[src/rtl/onehot_pulse_decoder.sv]
// onehot_pulse_decoder: decodes accepted 2-bit codes into timed one-hot pulses with a one-deep pending buffer
module onehot_pulse_decoder #(
  parameter int PULSE_LEN = 4,
  parameter int GAP_LEN   = 1,
  parameter int CNT_W     = 8
) (
  input  logic             clk,
  input  logic             rst_n,
  input  logic             in_valid,
  output logic             in_ready,
  input  logic [1:0]       in_code,
  input  logic             in_any,
  output logic [3:0]       o,
  output logic             done,
  output logic             busy,
  output logic [CNT_W-1:0] pulse_cnt
);
  typedef enum logic [1:0] {IDLE, PULSE, GAP} state_t;
  state_t           r_state, w_state_nx;
  logic [7:0]       r_cnt, w_cnt_nx;
  logic [3:0]       r_o, w_o_nx;
  logic             r_any, w_any_nx;
  logic             r_pend_full, w_pend_full_nx;
  logic [1:0]       r_pend_code, w_pend_code_nx;
  logic             r_pend_any, w_pend_any_nx;
  logic [CNT_W-1:0] r_pulse_cnt;
  logic             w_xfer, w_last, w_load, w_fill, w_ld_any;
  logic [1:0]       w_ld_code;
  function automatic logic [3:0] dec(input logic [1:0] c, input logic a);
    return a ? 4'b0001 << c : 4'b0000;
  endfunction
  assign in_ready  = rst_n & ~r_pend_full;
  assign w_xfer    = in_valid & in_ready;
  assign w_last    = r_cnt == 8'd0;
  assign w_ld_code = r_pend_full ? r_pend_code : in_code;
  assign w_ld_any  = r_pend_full ? r_pend_any : in_any;
  assign done      = r_state == PULSE && w_last;
  assign busy      = r_state != IDLE || r_pend_full;
  assign o         = r_o;
  assign pulse_cnt = r_pulse_cnt;
  // A slot ending with nothing pending may take a same-edge transfer directly, keeping back-to-back pulses seamless
  always_comb begin
    w_state_nx     = r_state;
    w_cnt_nx       = r_cnt;
    w_o_nx         = r_o;
    w_any_nx       = r_any;
    w_pend_full_nx = r_pend_full;
    w_pend_code_nx = r_pend_code;
    w_pend_any_nx  = r_pend_any;
    w_load         = 1'b0;
    w_fill         = 1'b0;
    if (r_state == IDLE) begin
      w_load = w_xfer;
    end else if (!w_last) begin
      w_cnt_nx = r_cnt - 8'd1;
      w_fill   = w_xfer;
    end else if (r_state == PULSE && GAP_LEN > 0) begin
      w_state_nx = GAP;
      w_cnt_nx   = 8'(GAP_LEN - 1);
      w_o_nx     = 4'b0000;
      w_fill     = w_xfer;
    end else if (r_pend_full || w_xfer) begin
      w_load = 1'b1;
    end else begin
      w_state_nx = IDLE;
      w_o_nx     = 4'b0000;
    end
    if (w_load) begin
      w_state_nx     = PULSE;
      w_cnt_nx       = 8'(PULSE_LEN - 1);
      w_o_nx         = dec(w_ld_code, w_ld_any);
      w_any_nx       = w_ld_any;
      w_pend_full_nx = 1'b0;
    end
    if (w_fill) begin
      w_pend_full_nx = 1'b1;
      w_pend_code_nx = in_code;
      w_pend_any_nx  = in_any;
    end
  end
  always_ff @(posedge clk) begin
    if (!rst_n) begin
      r_state     <= IDLE;
      r_cnt       <= 8'd0;
      r_o         <= 4'b0000;
      r_any       <= 1'b0;
      r_pend_full <= 1'b0;
      r_pend_code <= 2'b00;
      r_pend_any  <= 1'b0;
      r_pulse_cnt <= '0;
    end else begin
      r_state     <= w_state_nx;
      r_cnt       <= w_cnt_nx;
      r_o         <= w_o_nx;
      r_any       <= w_any_nx;
      r_pend_full <= w_pend_full_nx;
      r_pend_code <= w_pend_code_nx;
      r_pend_any  <= w_pend_any_nx;
      r_pulse_cnt <= (done && r_any && !(&r_pulse_cnt)) ? r_pulse_cnt + 1'b1 : r_pulse_cnt;
    end
  end
endmodule

[config.mk]
export PLATFORM = asap7
export DESIGN_NAME = onehot_pulse_decoder
export DESIGN_NICKNAME = d
export VERILOG_FILES = /design/src/rtl/onehot_pulse_decoder.sv
export SDC_FILE = /design/constraint.sdc
export NUM_CORES = 1
export LEC_CHECK = 0
export BUFFER_PORTS_ARGS = -buffer_cell BUFx2_ASAP7_75t_R
export CORE_MARGIN = 2
export CORE_UTILIZATION = 45
export CORNER = BC
export CTS_CLUSTER_SIZE = 12
export DETAILED_ROUTE_END_ITERATION = 10
export GPL_ROUTABILITY_DRIVEN = 0
export GPL_TIMING_DRIVEN = 0
export PLACE_DENSITY = 0.78
export SLEW_MARGIN = 15
export SYNTH_ARGS = -nofsm -noshare
export SYNTH_HDL_FRONTEND = slang
export SYNTH_SLANG_ARGS = --single-unit
[constraint.sdc]
# times in ps, capacitances in fF
create_clock -name clk -period 196 [get_ports clk]
set_clock_uncertainty 10 [all_clocks]
set_input_delay 9.8 -clock clk [delete_from_list [all_inputs] [get_ports clk]]
set_output_delay 9.8 -clock clk [all_outputs]
set_load 2 [all_outputs]
==> results of run 1 <==
-- tightest hold or removal path, delay by kind of cell --
| family | cells | cell delay [ps] |
|---|---|---|
| compound gates | 1 | 28 |
| buf+inv | 2 | 31 |
-- flip-flops by register name, indices dropped and copies added (netlist names) --
signal and count:
pulse_cnt 8, r_pend_code 2, r_pend_any 1, o 4
r_cnt 8, r_state 2, r_pend_full 1, r_any 1
-- per-stage QoR --
step / instances / setup slack, ps
global route: 264 / 1.61
global placement: 239 / -5.90
floorplan: 170 / 1.01
CTS: 263 / 2.44
detailed placement: 239 / -6.63
finish: 264 / 6.86
-- routing by layer --
metal,global-route usage,part of all wire,vias up
M4,0.0178,0.079,13
M1,-,-,689
M3,0.0833,0.48,77
M7,0,0,-
M2,0.0931,0.41,887
M5,0.00666,0.025,0
M6,0,0,0
-- layout by cell type (no fill, tap or decap), drive strengths merged --
cell type,Yosys,layout
AND2,13,13
AND3,10,10
AND4,6,6
AND5,3,3
AO21,8,8
AO31,6,6
AOI21,10,10
AOI211,3,3
AOI221,1,1
BUF,7,51
DFFHQN,27,27
INV,19,19
NAND2,11,11
NAND3,4,4
NOR2,6,6
NOR3,5,5
OA21,9,9
OA211,8,8
OAI21,6,6
OAI22,1,1
OR2,4,4
OR4,3,3
-- power groups by stage --
stage / combinational [mW] / sequential, mW / clock [mW]
final: 0.227 / 0.242 / 0.121
after CTS: 0.220 / 0.242 / 0.123
after detailed placement: 0.189 / 0.256 / 0
after floorplan: 0.168 / 0.254 / 0
after global placement: 0.189 / 0.256 / 0
after global routing: 0.237 / 0.244 / 0.128
-- cell usage after synthesis (all sizes together) --
library cell | number | share of area
AND2 | 13 | 0.050
AOI211 | 3 | 0.023
OA21 | 9 | 0.040
AND5 | 3 | 0.023
OA211 | 8 | 0.041
AND3 | 10 | 0.040
NAND3 | 4 | 0.028
AOI21 | 10 | 0.051
BUF | 7 | 0.027
NAND2 | 11 | 0.042
OR2 | 4 | 0.015
AO31 | 6 | 0.061
NOR3 | 5 | 0.035
DFFHQN | 27 | 0.34
AO21 | 8 | 0.031
OAI21 | 6 | 0.031
INV | 19 | 0.036
NOR2 | 6 | 0.023
OR4 | 3 | 0.013
OAI22 | 1 | 0.0064
AND4 | 6 | 0.030
AOI221 | 1 | 0.0089
-- area by class of cell --
class                   instances  area, um^2
repair buffers                 41        3.22
inverters                      19       0.831
clock buffers                   4       0.452
fillers                       233        19.4
multi-input cells             117        13.6
plain buffers                   6       0.525
well taps                      50        1.46
flip-flops and latches         27        7.89
-- logic make-up after synthesis --
group                  Yosys count  synth area share
flip-flops                      27             0.345
AND/OR/NAND/NOR                 65             0.299
buffers and inverters           26            0.0632
AO/OA/AOI/OAI                   52             0.293
-- what timing repair did --
item	CTS	global route
setup endpoints to repair	5	5
resized for setup	1	1
hold buffers	10	0
hold endpoints to repair	10	0
setup buffers	10	2
pin swaps	2	1
cloned	0	0
-- worst max path at each step --
stage | cells past startpoint | end
after CTS | 4 | done
after global routing | 6 | r_pend_code[0]$_SDFFE_PN0P_
after detailed placement | 5 | pulse_cnt[2]$_SDFFE_PN0P_
final | 6 | r_pend_any$_SDFFE_PN0P_
after global placement | 5 | pulse_cnt[2]$_SDFFE_PN0P_
after floorplan | 5 | pulse_cnt[2]$_SDFFE_PN0P_
==> run metrics, run 1 <==
Tot GR Track Use=0.0418; clock sinks=27; Area Overhead vs Synth=22.4%; startpoint types=flip-flop; CTS Buf Count=3; CP bufs+invs=2; Crit path max-delay family=compound AO/OA/AOI/OAI gates; First-pass DRT Iterations=3; CP Cell Sequence=BUFx3, AND2x2, AO31x2, OR2x2, OA211x2, BUFx2; R2R cell count=6; Hold Crit Class=primary input to flip-flop; M4 wire len=32 um; vias in the first global route=about 1600; crit end category=flip-flop; initial DRC count=93; Hold Path Origin=rst_n; Clk pin slew, worst setup/hold paths=around 35 ps; routed wire length=407 um; Core ar.=between 40 and 50 um^2; first-pass GRT wire length=roughly 700 um; RSZ-0062 raised after global routing=false; Hold WS=roughly 6.1 ps; critical path arrival=between 200 and 250 ps; status=finished clean; Hold Crit Endpoint=pulse_cnt[5]$_SDFFE_PN0P_; Worst VDD drop=about 4800 uV; Critical Path RT=between 200 and 250 ps; Placed Instance Area=around 26 um^2; final hold vios=0; Sw Pwr=roughly 0.20 mW; Final Core Density=0.590; max-slew violations=0; worst r2r dst=r_pend_any$_SDFFE_PN0P_; Avg WL per Cell=between 1.5 and 2 um; Cell variety after synth=27; setup TNS=0 ps; Reg2Reg Setup Slack=7 ps; crit path max fanout=7; fmax=between 5000 and 6000 MHz; Total Power Consumption=~0.59 mW; Tcrit/Tclk final=0.965; Leak=roughly 18 nW; total power per unit cell area=about 21000 nW/um^2; Reg-to-Reg Start=r_state[1]$_SDFFE_PP0P_; CP Class=flip-flop to flip-flop; wire length on M2=roughly 170 um; via count=~1700; routed wl M3=roughly 200 um; Sw Share=0.332; Tmin final=between 150 and 200 ps; H-Tree Depth=1; # setup viols final=0; die area=roughly 120 um^2; num rows=25; slowest stage delay, CP=41 ps; PortBufs=19; grt total ovfl=0; Max-Cap Viols=0; sequential-to-total area share from yosys stat=0.345; sequential share of power=0.411; Syn. warnings=1; DP HPWL=about 300 um; CTS root buf=BUFx2; syn_area_per_cell=~0.13 um^2; post-route cell area=between 20 and 30 um^2; die extent in y=between 10 and 15 um; synthesized instance count=between 150 and 200; synthesis-stage register bit count=27; mapped cell area=22.8 um^2; Clk pwr share=0.205; buffer depth of the longest clock path=2; io pins=21; die width=between 10 and 15 um; Syn Nets=176; Int Pwr=between 0.3 and 0.4 mW; Worst-Skew Late Latency=38 ps; critical path's slowest cell=DFFHQNx1; largest net degree at the start of global routing=16; worst-margin pin slew=roughly 81 ps; Hold Crit Depth=3; Logic pwr share=0.384; ant diodes=0; Max-Slew Margin vs Limit=0.748; crit path launch=r_state[1]$_SDFFE_PP0P_; proportion of layout cells with a drive suffix above 1=0.472; Initial Utilization=0.482; Post-route DRC=0; Via density=around 6.3; antenna-violating nets left=0; CTS tree=built; Nets=roughly 220
No activity file was read; power rests on OpenSTA's default activity.
==> run 2: changes to the inputs <==
--- a/config.mk
+++ b/config.mk
@@ -6,14 +6,13 @@
 export NUM_CORES = 1
 export LEC_CHECK = 0
 export BUFFER_PORTS_ARGS = -buffer_cell BUFx2_ASAP7_75t_R
-export CORE_MARGIN = 2
 export CORE_UTILIZATION = 45
 export CORNER = BC
 export CTS_CLUSTER_SIZE = 12
 export DETAILED_ROUTE_END_ITERATION = 10
 export GPL_ROUTABILITY_DRIVEN = 0
 export GPL_TIMING_DRIVEN = 0
-export PLACE_DENSITY = 0.78
+export PLACE_DENSITY = 0.76
 export SLEW_MARGIN = 15
 export SYNTH_ARGS = -nofsm -noshare
 export SYNTH_HDL_FRONTEND = slang
==> constraint.sdc (replaced) <==
# times in ps, capacitances in fF
create_clock -name clk -period 226 [get_ports clk]
set_clock_uncertainty 10 [all_clocks]
set_input_delay 11.3 -clock clk [delete_from_list [all_inputs] [get_ports clk]]
set_output_delay 11.3 -clock clk [all_outputs]
set_load 2 [all_outputs]
==> run metrics, run 2 (synthesis results as in run 1) <==
CP Class=flip-flop to output port; max-slew violations=0 (unchanged); busiest grt layer=M2; num rows=26 (+4.0%); Hold Crit Class=primary input to flip-flop; antenna-violating nets left=0 (unchanged); clock sinks=27 (unchanged); sequential share of power=0.441 (+0.030); die area=83.3 um^2 (-33%); GR Layer Usage M2=0.125 (+0.0322); M4 Use GR=0.0192 (+0.00132); DP HPWL=289 um (-5.3%); Hold WS=8.26 ps (+2.18 ps); GR Layer Usage M3=0.124 (+0.0403); die extent in y=9.13 um (-18%); CTS root buf=BUFx2; Max-Slew Margin vs Limit=0.747 (-0.00111); crit path max fanout=6 (-1); first-pass GRT wire length=646 um (-7.3%); buffer depth of the longest clock path=2 (unchanged); io pins=21 (unchanged); worst-margin pin slew=80.9 ps (+0.355 ps); Clk pin slew, worst setup/hold paths=34 ps (about the same); # setup viols final=0 (unchanged); Sw Pwr=0.162 mW (-17%); final hold vios=0 (unchanged); most common cell after layout, fill and taps aside=BUFx2; startpoint types=flip-flop; CTS tree=built; total power per unit cell area=18000 nW/um^2 (-15%); crit end category=output port; initial DRC count=26 (-72%); Critical Path RT=205 ps (-13 ps); setup TNS=0 ps (unchanged); Initial Utilization=0.460 (-0.0221); Nets=210 (-5.0%); Tcrit/Tclk final=0.954; most frequent cells in the layout=36 x BUFx2, 27 x DFFHQNx1, 19 x INVx1; Post-route DRC=0 (unchanged); Via density=6.24 (-1.2%); fmax=4640 MHz; grt total ovfl=0 (unchanged); First-pass DRT Iterations=2 (-1); Clk pwr share=0.212 (+0.007); Int Pwr=0.323 mW (-18%); via count=1590 (-4.6%); Avg WL per Cell=1.46 um (-5.1%); Core ar.=49.7 um^2 (+4.8%); PortBufs=19 (unchanged); ant diodes=0 (unchanged); die width=9.13 um (-18%); H-Tree Depth=1 (unchanged); routed wire length=373 um (-8.4%); Worst-Skew Late Latency=38 ps (about the same); CTS Buf Count=3 (unchanged); proportion of layout cells with a drive suffix above 1=0.433 (-0.0385); Tot GR Track Use=0.0574 (+0.0156); vias in the first global route=1543 (-1.6%); Worst VDD drop=3860 uV (-20%); largest net degree at the start of global routing=16 (unchanged); postcts setup bufs=0 (-10); Tmin final=around 220 ps; Logic pwr share=0.347 (-0.037); Max-Cap Viols=0 (unchanged); RSZ-0062 raised after global routing=false; status=finished clean; Area Overhead vs Synth=17.9%; Leak=16.3 nW (-9.2%); Sw Share=0.334 (+0.00278); critical path arrival=194 ps (-16 ps)
-- run 2: through the flow --
stage | instance area [um^2] | util | instances | total power, mW | setup WS [ps]
2_1_floorplan | 22.8 | - | 170 | 0.366 | 31.0
3_3_place_gp | 25.7 | 0.518 | 241 | 0.386 | 22.7
3_5_place_dp | 25.7 | 0.518 | 241 | 0.386 | 21.4
4_1_cts | 26.9 | 0.542 | 255 | 0.490 | 9.82
5_1_grt | 26.9 | 0.542 | 255 | 0.501 | 3.28
6_report | 26.9 | 0.542 | 255 | 0.486 | 10.4
-- run 2: what timing repair did --
action,4_1_cts,5_1_grt
gates resized for setup,0,0
hold buffers,10,0
hold endpoints to repair,6,0
-- run 2: critical path, cell delays in order, from the launching register on --
cell	delay [ps]
DFFHQNx1	54
AND4x2	41
AND4x2	28
BUFx3	16
BUFx2	16
-- run 2: cell type report --
class | instances | area, um^2
timing repair buffer | 29 | 2.11
tap | 52 | 1.52
multi-input combinational | 117 | 13.5
sequential | 27 | 7.87
buffer | 7 | 0.612
inverter | 19 | 0.831
clock buffer | 4 | 0.452
fill | 265 | 22.7
-- run 2: power groups by stage --
stage | Sequential, mW | Combinational (mW) | Clock, mW
2_1_floorplan | 0.220 | 0.146 | 0
3_3_place_gp | 0.222 | 0.164 | 0
3_5_place_dp | 0.222 | 0.165 | 0
4_1_cts | 0.214 | 0.169 | 0.106
5_1_grt | 0.216 | 0.176 | 0.110
6_report | 0.214 | 0.169 | 0.103
-- run 2: path summary, 6_finish.rpt --
| path | start | end | slack, ps | cells after the start |
|---|---|---|---|---|
| worst max register to register | r_cnt[6]$_SDFFE_PP0P_ | pulse_cnt[4]$_SDFFE_PN0P_ | 21 | 5 |
| worst max-delay path | r_cnt[6]$_SDFFE_PP0P_ | done | 10 | 4 |
| worst min-delay path | rst_n | pulse_cnt[5]$_SDFFE_PN0P_ | 8 | 3 |
| worst min register to register | r_any$_SDFFE_PN0P_ | r_any$_SDFFE_PN0P_ | 27 | 1 |
-- run 2: routing by layer --
metal | up-vias | wire (um)
M4 | 12 | 19
M1 | 667 | -
M7 | - | 0
M2 | 860 | 157
M6 | 0 | 0
M5 | 0 | 6
M3 | 51 | 190
